--- config.mk ---
export PLATFORM = asap7
export DESIGN_NAME = gossamer_tx_flat
export DESIGN_NICKNAME = d
export VERILOG_FILES = /design/src/rtl/gossamer_tx_if.sv /design/src/rtl/gossamer_tx.sv /design/src/flat_wrapper.sv
export SDC_FILE = /design/constraint.sdc
export NUM_CORES = 1
export LEC_CHECK = 0
export BUFFER_PORTS_ARGS = -buffer_cell BUFx3_ASAP7_75t_R
export CAP_MARGIN = 20
export CELL_PAD_IN_SITES_DETAIL_PLACEMENT = 0
export CELL_PAD_IN_SITES_GLOBAL_PLACEMENT = 1
export CORE_MARGIN = 0.75
export CORE_UTILIZATION = 30
export CORNER = BC
export CTS_BUF_LIST = BUFx2_ASAP7_75t_R
export DETAILED_ROUTE_END_ITERATION = 8
export GPL_ROUTABILITY_DRIVEN = 1
export PLACE_DENSITY = 0.61
export RECOVER_POWER = 25
export SYNTH_ARGS = -nofsm -noshare
export SYNTH_HDL_FRONTEND = slang
export SYNTH_SLANG_ARGS = --single-unit
export TNS_END_PERCENT = 5
--- constraint.sdc ---
# times in ps, capacitances in fF
create_clock -name clk -period 370 [get_ports clk]
set_input_delay 74 -clock clk [delete_from_list [all_inputs] [get_ports clk]]
set_output_delay 74 -clock clk [all_outputs]
set_load 5 [all_outputs]
--- src/rtl/gossamer_tx_if.sv ---
// Link bundle between the dibit framer and its client/receiver.
// The framer uses the master view; the environment uses the slave view.
interface gossamer_tx_if #(
    parameter int DATA_W = 8
);
    logic [DATA_W-1:0] tx_data;
    logic              tx_valid;
    logic              tx_ready;
    logic              disconnection;
    logic [1:0]        gossamer;
    logic              two_guitars;
    logic              nothing_of_note;
    logic              tx_done;
    logic              tx_error;
    logic              busy;

    modport master (
        input  tx_data, tx_valid, nothing_of_note,
        output tx_ready, disconnection, gossamer, two_guitars, tx_done, tx_error, busy
    );

    modport slave (
        output tx_data, tx_valid, nothing_of_note,
        input  tx_ready, disconnection, gossamer, two_guitars, tx_done, tx_error, busy
    );
endinterface

--- src/rtl/gossamer_tx.sv ---
// Dibit link framer: start marker, MSB-first 2-bit symbols, then a bounded
// wait for acknowledge with a fixed number of retransmissions.
module gossamer_tx #(
    parameter int DATA_W      = 8,
    parameter int ACK_TIMEOUT = 16,
    parameter int MAX_RETRY   = 3
) (
    input  logic          clk,
    input  logic          resetb,
    gossamer_tx_if.master lnk
);
    localparam int NSYM = DATA_W / 2;
    localparam int SCW  = $clog2(NSYM) + 1;
    localparam int TCW  = $clog2(ACK_TIMEOUT) + 1;
    localparam int RCW  = $clog2(MAX_RETRY + 1) + 1;

    typedef enum logic [1:0] {IDLE, START, SHIFT, WAIT_ACK} state_t;

    state_t            state, state_nxt;
    logic [DATA_W-1:0] word;
    logic [DATA_W-1:0] sr;
    logic [SCW-1:0]    scnt;
    logic [TCW-1:0]    tcnt;
    logic [RCW-1:0]    rcnt;
    logic              done_q, err_q;
    logic              done_nxt, err_nxt;
    logic              accept, last_sym, timeout, can_retry;
    logic              ready_c, disc_c, tg_c;
    logic [1:0]        sym_c;

    assign ready_c   = (state == IDLE) && !resetb;
    assign last_sym  = (scnt == SCW'(NSYM - 1));
    assign timeout   = (tcnt == TCW'(ACK_TIMEOUT - 1));
    assign can_retry = (rcnt < RCW'(MAX_RETRY));

    always_ff @(posedge clk) begin
        if (resetb) state <= IDLE;
        else        state <= state_nxt;
    end

    always_comb begin
        state_nxt = state;
        done_nxt  = 1'b0;
        err_nxt   = 1'b0;
        accept    = 1'b0;
        disc_c    = 1'b0;
        tg_c      = 1'b0;
        sym_c     = 2'b00;
        case (state)
            IDLE: begin
                if (lnk.tx_valid && ready_c) begin
                    accept    = 1'b1;
                    state_nxt = START;
                end
            end
            START: begin
                disc_c    = 1'b1;
                state_nxt = SHIFT;
            end
            SHIFT: begin
                tg_c  = 1'b1;
                sym_c = sr[DATA_W-1 -: 2];
                if (last_sym) state_nxt = WAIT_ACK;
            end
            WAIT_ACK: begin
                // An ack in the final timeout cycle still completes the frame.
                if (lnk.nothing_of_note) begin
                    state_nxt = IDLE;
                    done_nxt  = 1'b1;
                end else if (timeout) begin
                    if (can_retry) begin
                        state_nxt = START;
                    end else begin
                        state_nxt = IDLE;
                        err_nxt   = 1'b1;
                    end
                end
            end
            default: state_nxt = IDLE;
        endcase
    end

    always_ff @(posedge clk) begin
        if (resetb) begin
            word   <= '0;
            sr     <= '0;
            scnt   <= '0;
            tcnt   <= '0;
            rcnt   <= '0;
            done_q <= 1'b0;
            err_q  <= 1'b0;
        end else begin
            done_q <= done_nxt;
            err_q  <= err_nxt;
            case (state)
                IDLE: begin
                    if (accept) begin
                        word <= lnk.tx_data;
                        sr   <= lnk.tx_data;
                        rcnt <= '0;
                    end
                end
                START: begin
                    // Reload from the held copy so every retry resends the same word.
                    sr   <= word;
                    scnt <= '0;
                end
                SHIFT: begin
                    sr   <= sr << 2;
                    scnt <= scnt + SCW'(1);
                    if (last_sym) tcnt <= '0;
                end
                WAIT_ACK: begin
                    tcnt <= tcnt + TCW'(1);
                    if (!lnk.nothing_of_note && timeout && can_retry)
                        rcnt <= rcnt + RCW'(1);
                end
                default: ;
            endcase
        end
    end

    assign lnk.tx_ready      = ready_c;
    assign lnk.disconnection = disc_c;
    assign lnk.gossamer      = sym_c;
    assign lnk.two_guitars   = tg_c;
    assign lnk.tx_done       = done_q;
    assign lnk.tx_error      = err_q;
    assign lnk.busy          = (state != IDLE);
endmodule

--- src/flat_wrapper.sv ---
// flat-port wrapper written by rule: the top's interface ports become plain ports
module gossamer_tx_flat 
#(
    parameter int DATA_W      = 8,
    parameter int ACK_TIMEOUT = 16,
    parameter int MAX_RETRY   = 3
)
  (clk, resetb, lnk_tx_data, lnk_tx_valid, lnk_nothing_of_note, lnk_tx_ready, lnk_disconnection, lnk_gossamer, lnk_two_guitars, lnk_tx_done, lnk_tx_error, lnk_busy);
  gossamer_tx_if #(.DATA_W(DATA_W)) lnk_i ();
  input  logic clk;
  input  logic resetb;
  input wire logic [$bits(lnk_i.tx_data)-1:0] lnk_tx_data;
  input wire logic [$bits(lnk_i.tx_valid)-1:0] lnk_tx_valid;
  input wire logic [$bits(lnk_i.nothing_of_note)-1:0] lnk_nothing_of_note;
  output wire logic [$bits(lnk_i.tx_ready)-1:0] lnk_tx_ready;
  output wire logic [$bits(lnk_i.disconnection)-1:0] lnk_disconnection;
  output wire logic [$bits(lnk_i.gossamer)-1:0] lnk_gossamer;
  output wire logic [$bits(lnk_i.two_guitars)-1:0] lnk_two_guitars;
  output wire logic [$bits(lnk_i.tx_done)-1:0] lnk_tx_done;
  output wire logic [$bits(lnk_i.tx_error)-1:0] lnk_tx_error;
  output wire logic [$bits(lnk_i.busy)-1:0] lnk_busy;
  assign lnk_i.tx_data = lnk_tx_data;
  assign lnk_i.tx_valid = lnk_tx_valid;
  assign lnk_i.nothing_of_note = lnk_nothing_of_note;
  assign lnk_tx_ready = lnk_i.tx_ready;
  assign lnk_disconnection = lnk_i.disconnection;
  assign lnk_gossamer = lnk_i.gossamer;
  assign lnk_two_guitars = lnk_i.two_guitars;
  assign lnk_tx_done = lnk_i.tx_done;
  assign lnk_tx_error = lnk_i.tx_error;
  assign lnk_busy = lnk_i.busy;
  gossamer_tx #(.DATA_W(DATA_W), .ACK_TIMEOUT(ACK_TIMEOUT), .MAX_RETRY(MAX_RETRY)) u_core (.clk(clk), .resetb(resetb), .lnk(lnk_i));
endmodule
==> results of run 1 <==
[cell usage after synthesis]
library cell / instances / area [µm²]
XOR2x2: 1 / 0.160
BUFx2: 3 / 0.219
XNOR2x2: 1 / 0.160
AO21x1: 6 / 0.525
OA211x2: 2 / 0.233
BUFx3: 2 / 0.175
NOR2x1: 16 / 1.40
OA21x2: 18 / 1.84
AND2x2: 8 / 0.700
AOI21x1: 1 / 0.117
AOI211x1: 1 / 0.175
NAND3x2: 1 / 0.292
INVx5: 1 / 0.102
NOR3x1: 1 / 0.160
BUFx6f: 3 / 0.437
AOI221x1: 2 / 0.408
OAI22x1: 6 / 0.875
OAI21x1: 14 / 1.63
OR2x2: 7 / 0.612
OR3x1: 6 / 0.525
AND3x1: 9 / 0.787
NAND2x1: 3 / 0.262
AND5x1: 1 / 0.117
AND2x4: 1 / 0.146
DFFHQNx1: 31 / 9.04
INVx1: 16 / 0.700
AO32x1: 1 / 0.117
BUFx12f: 1 / 0.262
OR5x1: 1 / 0.117
AO221x1: 8 / 1.17
OR4x1: 1 / 0.102
[worst paths after layout]
kind                                     endpoint  slack, ps       startpoint
worst max-delay path            lnk_disconnection        100  u_core.state[0]
worst min-delay path               u_core.rcnt[2]         39   u_core.rcnt[2]
worst max register to register     u_core.rcnt[0]        131  u_core.state[0]
worst min register to register     u_core.rcnt[2]         39   u_core.rcnt[2]
[layout make-up]
class,instances,area [µm²]
fillers,419,50.0
well taps,64,1.87
repair buffers,20,1.72
flip-flops and latches,31,9.04
clock inverters,3,0.190
multi-input cells,116,12.6
clock buffers,5,0.365
inverters,17,0.802
[metal layers]
metal	global-route usage (%)	vias up
M4	1.60	16
M2	11.9	878
M5	1.79	0
M1	-	642
M6	0	0
M7	0	-
M3	9.47	48
[through the flow]
step	util, %	worst slack, ps	instances	power [mW]
3_5_place_dp	34.1	133	248	0.272
6_report	34.7	100	256	0.334
2_1_floorplan	-	159	173	0.259
4_1_cts	34.8	97.2	256	0.337
3_3_place_gp	34.1	134	248	0.272
5_1_grt	34.7	89.3	256	0.346
[where the power goes]
part           total (mW)  internal, mW  switching [mW]
clock              0.0685        0.0215          0.0470
combinational      0.0996        0.0465          0.0532
sequential          0.166         0.150          0.0159
total               0.334         0.218           0.116
[sequential cells by signal, summed over array words and instances, names as in the netlist]
signal,flops
u_core.tcnt,5
u_core.word,8
u_core.scnt,3
u_core.rcnt,3
u_core.lnk.tx_done,1
u_core.sr,8
u_core.lnk.tx_error,1
u_core.state,2
[cell usage in the layout (no fill, tap or decap)]
cell / Yosys / layout
OR4x1: 1 / 1
NOR2x1: 16 / 16
AOI21x1: 1 / 1
XOR2x2: 1 / 1
BUFx2: 3 / 7
OA211x2: 2 / 2
OR5x1: 1 / 1
AND2x2: 8 / 9
NAND3x2: 1 / 1
INVx2: 0 / 2
INVx1: 16 / 16
AND3x1: 9 / 9
INVx5: 1 / 1
NOR3x1: 1 / 1
DFFHQNx1: 31 / 31
AOI211x1: 1 / 1
OR2x2: 7 / 7
OR3x1: 6 / 6
NAND2x1: 3 / 3
OAI21x1: 14 / 14
AO21x1: 6 / 6
XNOR2x2: 1 / 1
AND5x1: 1 / 1
AO221x1: 8 / 8
BUFx3: 2 / 18
OAI22x1: 6 / 6
OA21x2: 18 / 18
AOI221x1: 2 / 2
AO32x1: 1 / 1
INVx3: 0 / 1
[cell families (layout without fill, tap and decap cells)]
| family | after synthesis | count (layout) | share of synthesized area, % |
|---|---|---|---|
| AOI/OAI and AO/OA | 59 | 59 | 30.1 |
| and+or+nand+nor | 55 | 55 | 22.2 |
| DFF | 31 | 31 | 38.4 |
| buffers and inverters | 26 | 45 | 8.04 |
| xor gates and xnor gates | 2 | 2 | 1.36 |
==> impl_metrics.tcl, run 1 <==
set metrics [dict create \
    power_density_mw_per_mm2 12600 \
    num_vias 1584 \
    wl_per_cell_um 1.66 \
    clock_latency_ps 38 \
    max_freq_ghz 3.70 \
    ys_types 31 \
    crit_required_ps 296 \
    drt_pass1_iterations 2 \
    seq_area_frac_synth_pct 38.4 \
    cp_cell_sequence "INVx1, AND2x2, BUFx3" \
    hold_viol_final 0 \
    rsz0062_at_grt "no" \
    drv_slew 0 \
    synth_nets 185 \
    ios 20 \
    maxSlewHeadroom_pct 61.7 \
    syn_avg_cell_area_um2 0.136 \
    ys_ff_latch 31 \
    tightest_slew_ps 123 \
    grt_pass1_vias 1495 \
    cts.sinks 31 \
    synthCells 173 \
    synth_area_um2 23.6 \
    grt_overflow 0 \
    postCtsSetupBuffers 0 \
    track_usage_pct 5.07 \
    ir_worst_vdd_v 0.00207 \
    start_util_pct 30.8 \
    clkTransAtPathRegs_ps 23 \
    finalWirelength_um 424 \
    drt-m2-wl_um 192 \
    timing.hold.ws_ps 39.3 \
    rows 32 \
    postCtsHoldBufs 0 \
    cap_viol_max_count 0 \
    cts_tree "built" \
    antennaDiodeCount 0 \
    port_buffers 19 \
    worstPathArrival_ps 196 \
    endpoint_kind "output pin" \
    drive_gt1_share_pct 35.4 \
    cp_num_cells 3 \
    period_minus_slack_ps 270 \
    finalSetupViolations 0 \
    fp.dieArea_um2 107 \
    power.leakage_nw 15.1 \
    place_area_um2 26.1 \
    slowest_delay_ps 77 \
    area_growth_pct 12.7 \
    die_y_um 10.4 \
    cp_slowest_cell "DFFHQNx1" \
    top_layer "M5" \
    final_cell_area_um2 26.6 \
    vias_per_cell 6.19 \
    reg2regPathDepth 5 \
    path_buf_inv 2 \
    core_um2 76.5 \
    detailedRoute.firstIterationViolations 18 \
    tns_ps 0 \
    wl_m4_um 20 \
    status "finished clean" \
    clk_path_buf_depth 2 \
    hp-class "flop to flop" \
    ctsRootBufferMaster "BUFx2" \
    hold_depth 1 \
    dieWidth_um 10.4 \
    start_kind "flop" \
    grt_pass1_wl_um 699 \
    ant_nets 0 \
    cts_resized 0 \
    ys_warn_count 1 \
    final_nets 203 \
    drc 0 \
    htreeDepth 2 \
    cp_top_family "flip-flops" \
    grt_max_degree 24 \
    period_share_pct 73.0 \
    place.gp.congestion 0.509 \
    skew_ps 3.45 \
    crit_type "flop to output pin" \
    route.m3.wl_um 197 \
    cts_made_buffers 5 \
    worstPathMaxFanout 17 \
    hpwl_um 304 \
]
No activity file was read; power rests on OpenSTA's default activity.
==> run 2: changes to the inputs <==
--- a/config.mk
+++ b/config.mk
@@ -15,7 +15,7 @@
 export CTS_BUF_LIST = BUFx2_ASAP7_75t_R
 export DETAILED_ROUTE_END_ITERATION = 8
 export GPL_ROUTABILITY_DRIVEN = 1
-export PLACE_DENSITY = 0.61
+export PLACE_DENSITY = 0.63
 export RECOVER_POWER = 25
 export SYNTH_ARGS = -nofsm -noshare
 export SYNTH_HDL_FRONTEND = slang
==> constraint.sdc (replaced) <==
# times in ps, capacitances in fF
create_clock -name clk -period 218 [get_ports clk]
set_input_delay 43.6 -clock clk [delete_from_list [all_inputs] [get_ports clk]]
set_output_delay 43.6 -clock clk [all_outputs]
set_load 5 [all_outputs]
==> run 2 against run 1 <==
Net effect: utilization up 0.72 points; wire length down 2.6%; cell count up 2.3%; die area unchanged; power up 72%; clock power up 69%; sequential power up 64%; cell area up 2.1%; critical path type unchanged.
==> impl_metrics.tcl, run 2 (synthesis results as in run 1) <==
set metrics [dict create \
    htreeDepth 2 \
    finalWirelength_um 413 \
    drive_gt1_share_pct 38.4 \
    vias_per_cell 6.06 \
    hp-start "lnk_tx_data[7]" \
    clock_latency_ps 38 \
    ir_worst_vdd_v 0.00340 \
    largestRegisters "u_core.sr (8), u_core.word (8), u_core.tcnt (5)" \
    crit_type "flop to output pin" \
    start_util_pct 30.8 \
    finalPower_mw 0.572 \
    tightest_slew_ps 47.0 \
    port_buffers 19 \
    place_inst 253 \
    reg2reg_to "u_core.word[7]" \
    ctsRootBufferMaster "BUFx2" \
    r2r_slack_ps 34 \
    stdcell_count 262 \
    num_vias 1588 \
    grt_pass1_vias 1529 \
    final_nets 209 \
    hpwl_um 299 \
    wl_per_cell_um 1.58 \
    place.gp.congestion 0.525 \
    crit_required_ps 174 \
    drv_slew 0 \
    postCtsHoldBufs 0 \
    cap_viol_max_count 0 \
    power_density_mw_per_mm2 21100 \
    drt_pass1_iterations 3 \
    period_minus_slack_ps 209 \
    power.leakage_nw 15.7 \
    finalSetupViolations 0 \
    crit_top_cell "BUFx3" \
    endpoint_kind "output pin" \
    post-place-ws_ps 37.9 \
    skew_ps 3.95 \
    period_share_pct 95.7 \
    grt_max_degree 19 \
    track_usage_pct 4.98 \
    rsz0062_at_grt "no" \
    cts_made_buffers 5 \
    timing.hold.ws_ps 17.7 \
    hp-class "input pin to flop" \
    rr_startpoint "u_core.state[0]" \
    drc 0 \
    crit_start "u_core.state[0]" \
    layout.cells.most_common "DFFHQNx1" \
    detailedRoute.firstIterationViolations 19 \
    worstPathMaxFanout 9 \
    area_growth_pct 15.0 \
    ant_nets 0 \
    path_buf_inv 3 \
    most-common-layout-cells "DFFHQNx1, BUFx3, OA21x2" \
    grt_pass1_wl_um 694 \
    cp_top_family "buffers and inverters" \
    worstPathArrival_ps 165 \
    hold_viol_final 0 \
    fin_util_pct 35.4 \
    final_cell_area_um2 27.1 \
    start_kind "flop" \
    maxSlewHeadroom_pct 85.3 \
    dieWidth_um 10.4 \
    clkTransAtPathRegs_ps 26 \
    cts.sinks 31 \
    cp_cell_sequence "BUFx3, INVx1, AND2x2, BUFx3" \
    layout_setup_ws_ps 9.40 \
    cp_slowest_cell "DFFHQNx2" \
    rows 32 \
    cp_num_cells 4 \
    tns_ps 0 \
    antennaDiodeCount 0 \
    reg2regPathDepth 7 \
    status "finished clean" \
    die_y_um 10.4 \
    ios 20 \
    grt_overflow 0 \
    fp.dieArea_um2 107 \
    slowest_delay_ps 45 \
    clk_path_buf_depth 2 \
    max_freq_ghz 4.79 \
    place_area_um2 26.5 \
    core_um2 76.5 \
    critPathCapture "lnk_disconnection" \
    cts_tree "built" \
]
==> run 2: cell count changes in the layout (fill, tap and decap cells not counted) <==
cell      previous run  this run
DFFHQNx1            31        29
DFFHQNx2             0         2
BUFx3               18        24
==> run 2: timing repair <==
| action | in CTS | in global routing |
|---|---|---|
| setup buffers | 1 | 0 |
| setup endpoints to repair | 1 | 2 |
| gates resized for setup | 1 | 1 |
==> run 2: power by group <==
group          switching (mW)  internal (mW)  leakage (nW)
clock                  0.0795         0.0364         0.332
sequential             0.0181          0.255          5.12
combinational           0.100         0.0835          10.3
==> run 2: routing by layer <==
layer / wire length, µm / GRT usage (%) / share of wire, %
M2: 190 / 11.6 / 46
M3: 190 / 9.27 / 46
M4: 16 / 1.49 / 3.9
M5: 15 / 1.94 / 3.6
M6: 0 / 0 / 0
M7: 0 / 0 / 0
==> run 2: worst min-delay path by stage <==
stage                          to  slack (ps)  cells after the start
2_1_floorplan      u_core.rcnt[2]          38                      1
3_5_place_dp       u_core.rcnt[2]          39                      1
5_1_grt            u_core.word[7]          16                      2
4_1_cts        u_core.lnk.tx_done          17                      2
3_3_place_gp       u_core.rcnt[2]          39                      1
6_report           u_core.word[7]          18                      2
==> run 2: area by class of cell <==
cell class | count | area [µm²]
clock buffers | 5 | 0.365
clock inverters | 3 | 0.190
fillers | 386 | 49.4
inverters | 17 | 0.802
multi-input cells | 116 | 12.6
flip-flops and latches | 31 | 9.07
well taps | 64 | 1.87
repair buffers | 26 | 2.25
==> run 3: changes to the inputs <==
--- a/config.mk
+++ b/config.mk
@@ -5,8 +5,9 @@
 export SDC_FILE = /design/constraint.sdc
 export NUM_CORES = 1
 export LEC_CHECK = 0
+export ABC_CLOCK_PERIOD_IN_PS = 218
 export BUFFER_PORTS_ARGS = -buffer_cell BUFx3_ASAP7_75t_R
-export CAP_MARGIN = 20
+export CAP_MARGIN = 0
 export CELL_PAD_IN_SITES_DETAIL_PLACEMENT = 0
 export CELL_PAD_IN_SITES_GLOBAL_PLACEMENT = 1
 export CORE_MARGIN = 0.75
@@ -15,7 +16,7 @@
 export CTS_BUF_LIST = BUFx2_ASAP7_75t_R
 export DETAILED_ROUTE_END_ITERATION = 8
 export GPL_ROUTABILITY_DRIVEN = 1
-export PLACE_DENSITY = 0.63
+export PLACE_DENSITY_LB_ADDON = 0.15
 export RECOVER_POWER = 25
 export SYNTH_ARGS = -nofsm -noshare
 export SYNTH_HDL_FRONTEND = slang
==> run 3 against run 2 <==
Net effect: sequential cell count unchanged; sequential share of layout area decreased by 0.13 points; global-route usage rose by 0.51 points; clock skew fell by 0.36 ps; cell area is 0.22% higher; utilization grew 0.076 points; clock-buffer cell count did not move; power decreased by 0.49%; largest power group unchanged; maximum frequency grew 1.0%; wire length grew 9.0%; cell count down 0.38%; largest cell class unchanged.
==> impl_metrics.tcl, run 3 (synthesis results as in run 1) <==
set metrics [dict create \
    hp-class "input pin to flop" \
    ios 20 \
    max_freq_ghz 4.84 \
    cts.sinks 31 \
    start_kind "flop" \
    reg2reg_to "u_core.sr[2]" \
    tightest_slew_ps 54.0 \
    grt_overflow 0 \
    reg2regPathDepth 5 \
    place.gp.congestion 0.523 \
    clkPwrFrac_pct 19.3 \
    largestRegisters "u_core.sr (8), u_core.word (8), u_core.tcnt (5)" \
    vias_per_cell 6.00 \
    port_buffers 19 \
    antennaDiodeCount 0 \
    layout.cells.most_common "DFFHQNx1" \
    grt_max_degree 21 \
    rsz0062_at_grt "no" \
    period_share_pct 94.7 \
    cts_tree "built" \
    skew_ps 3.59 \
    start_util_pct 30.8 \
    ir_worst_vdd_v 0.00306 \
    area_growth_pct 15.3 \
    period_minus_slack_ps 206 \
    hold_depth 2 \
    maxSlewHeadroom_pct 83.1 \
    rr_startpoint "u_core.state[1]" \
    p_seq_share_pct 48.1 \
    most-common-layout-cells "DFFHQNx1, BUFx3, OA21x2" \
    clkTransAtPathRegs_ps 22 \
    combinationalPowerShare_pct 32.6 \
    grt_pass1_vias 1499 \
    finalSetupViolations 0 \
    ant_nets 0 \
    clock_latency_ps 37 \
    rows 32 \
    crit_required_ps 174 \
    worstPathArrival_ps 163 \
    cap_viol_max_count 0 \
    die_y_um 10.4 \
    power.leakage_nw 15.9 \
    timing.hold.ws_ps 17.7 \
    p_sw_mw 0.196 \
    final_nets 209 \
    clk_path_buf_depth 2 \
    wl_per_cell_um 1.72 \
    wl_m4_um 24 \
    endpoint_kind "output pin" \
    worstPathMaxFanout 8 \
    cts_made_buffers 5 \
    r2r_slack_ps 42 \
    swShare_pct 34.4 \
    ctsRootBufferMaster "BUFx2" \
    crit_type "flop to output pin" \
    grt_pass1_wl_um 744 \
    hold_viol_final 0 \
    num_vias 1565 \
    finalPower_mw 0.570 \
    hold_end "u_core.lnk.tx_done" \
    htreeDepth 2 \
    postCtsSetupBuffers 0 \
    status "finished clean" \
    drive_gt1_share_pct 37.6 \
    core_um2 76.5 \
    route.m3.wl_um 202 \
    drc 0 \
    drv_slew 0 \
    top_layer "M5" \
    detailedRoute.firstIterationViolations 18 \
    tns_ps 0 \
    dieWidth_um 10.4 \
    track_usage_pct 5.49 \
    power.internal_mw 0.374 \
    hp-start "lnk_nothing_of_note" \
    power_density_mw_per_mm2 21000 \
    fp.dieArea_um2 107 \
    drt_pass1_iterations 2 \
    finalWirelength_um 450 \
    fin_util_pct 35.5 \
    hpwl_um 332 \
    drt-m2-wl_um 208 \
]
==> run 3: stage by stage <==
step	cells	area (µm²)	setup WS, ps
floorplan	173	23.6	45.3
global placement	254	26.6	36.8
detailed placement	254	26.6	35.1
CTS	261	27.1	0.376
global route	261	27.2	0.905
finish	261	27.2	11.5
==> run 3: how the worst max path moves through the flow <==
stage,start,endpoint
floorplan,u_core.state[0],u_core.word[7]
global placement,u_core.state[1],u_core.rcnt[1]
detailed placement,u_core.state[1],u_core.rcnt[1]
CTS,u_core.state[1],lnk_two_guitars
global route,u_core.state[1],lnk_two_guitars
finish,u_core.state[1],lnk_two_guitars
==> run 3: critical path, cell delays in order, from the launching register on <==
cell,delay [ps]
DFFHQNx2,56
INVx1,23
AND2x2,26
BUFx3,20
==> run 3: power groups by stage <==
stage                     clock [mW]  combinational (mW)  sequential (mW)
after global routing           0.119               0.196            0.276
after global placement             0               0.186            0.283
final                          0.110               0.186            0.274
after detailed placement           0               0.186            0.283
after floorplan                    0               0.160            0.279
after CTS                      0.113               0.187            0.274
==> run 3: area by class of cell <==
class	instances	area (µm²)
clock inverters	2	0.117
flip-flops and latches	31	9.05
fillers	377	49.4
clock buffers	5	0.365
inverters	17	0.802
well taps	64	1.87
repair buffers	26	2.27
multi-input cells	116	12.7
==> run 3: per-layer routing <==
metal | GRT usage [%] | vias up
M3 | 9.64 | 50
M2 | 13.5 | 844
M1 | - | 653
M4 | 1.94 | 18
M7 | 0 | -
M5 | 1.79 | 0
M6 | 0 | 0
==> run 3: timing repair <==
item | CTS | global route
resized for setup | 0 | 3
setup endpoints to repair | 0 | 2
hold buffers | 0 | 0
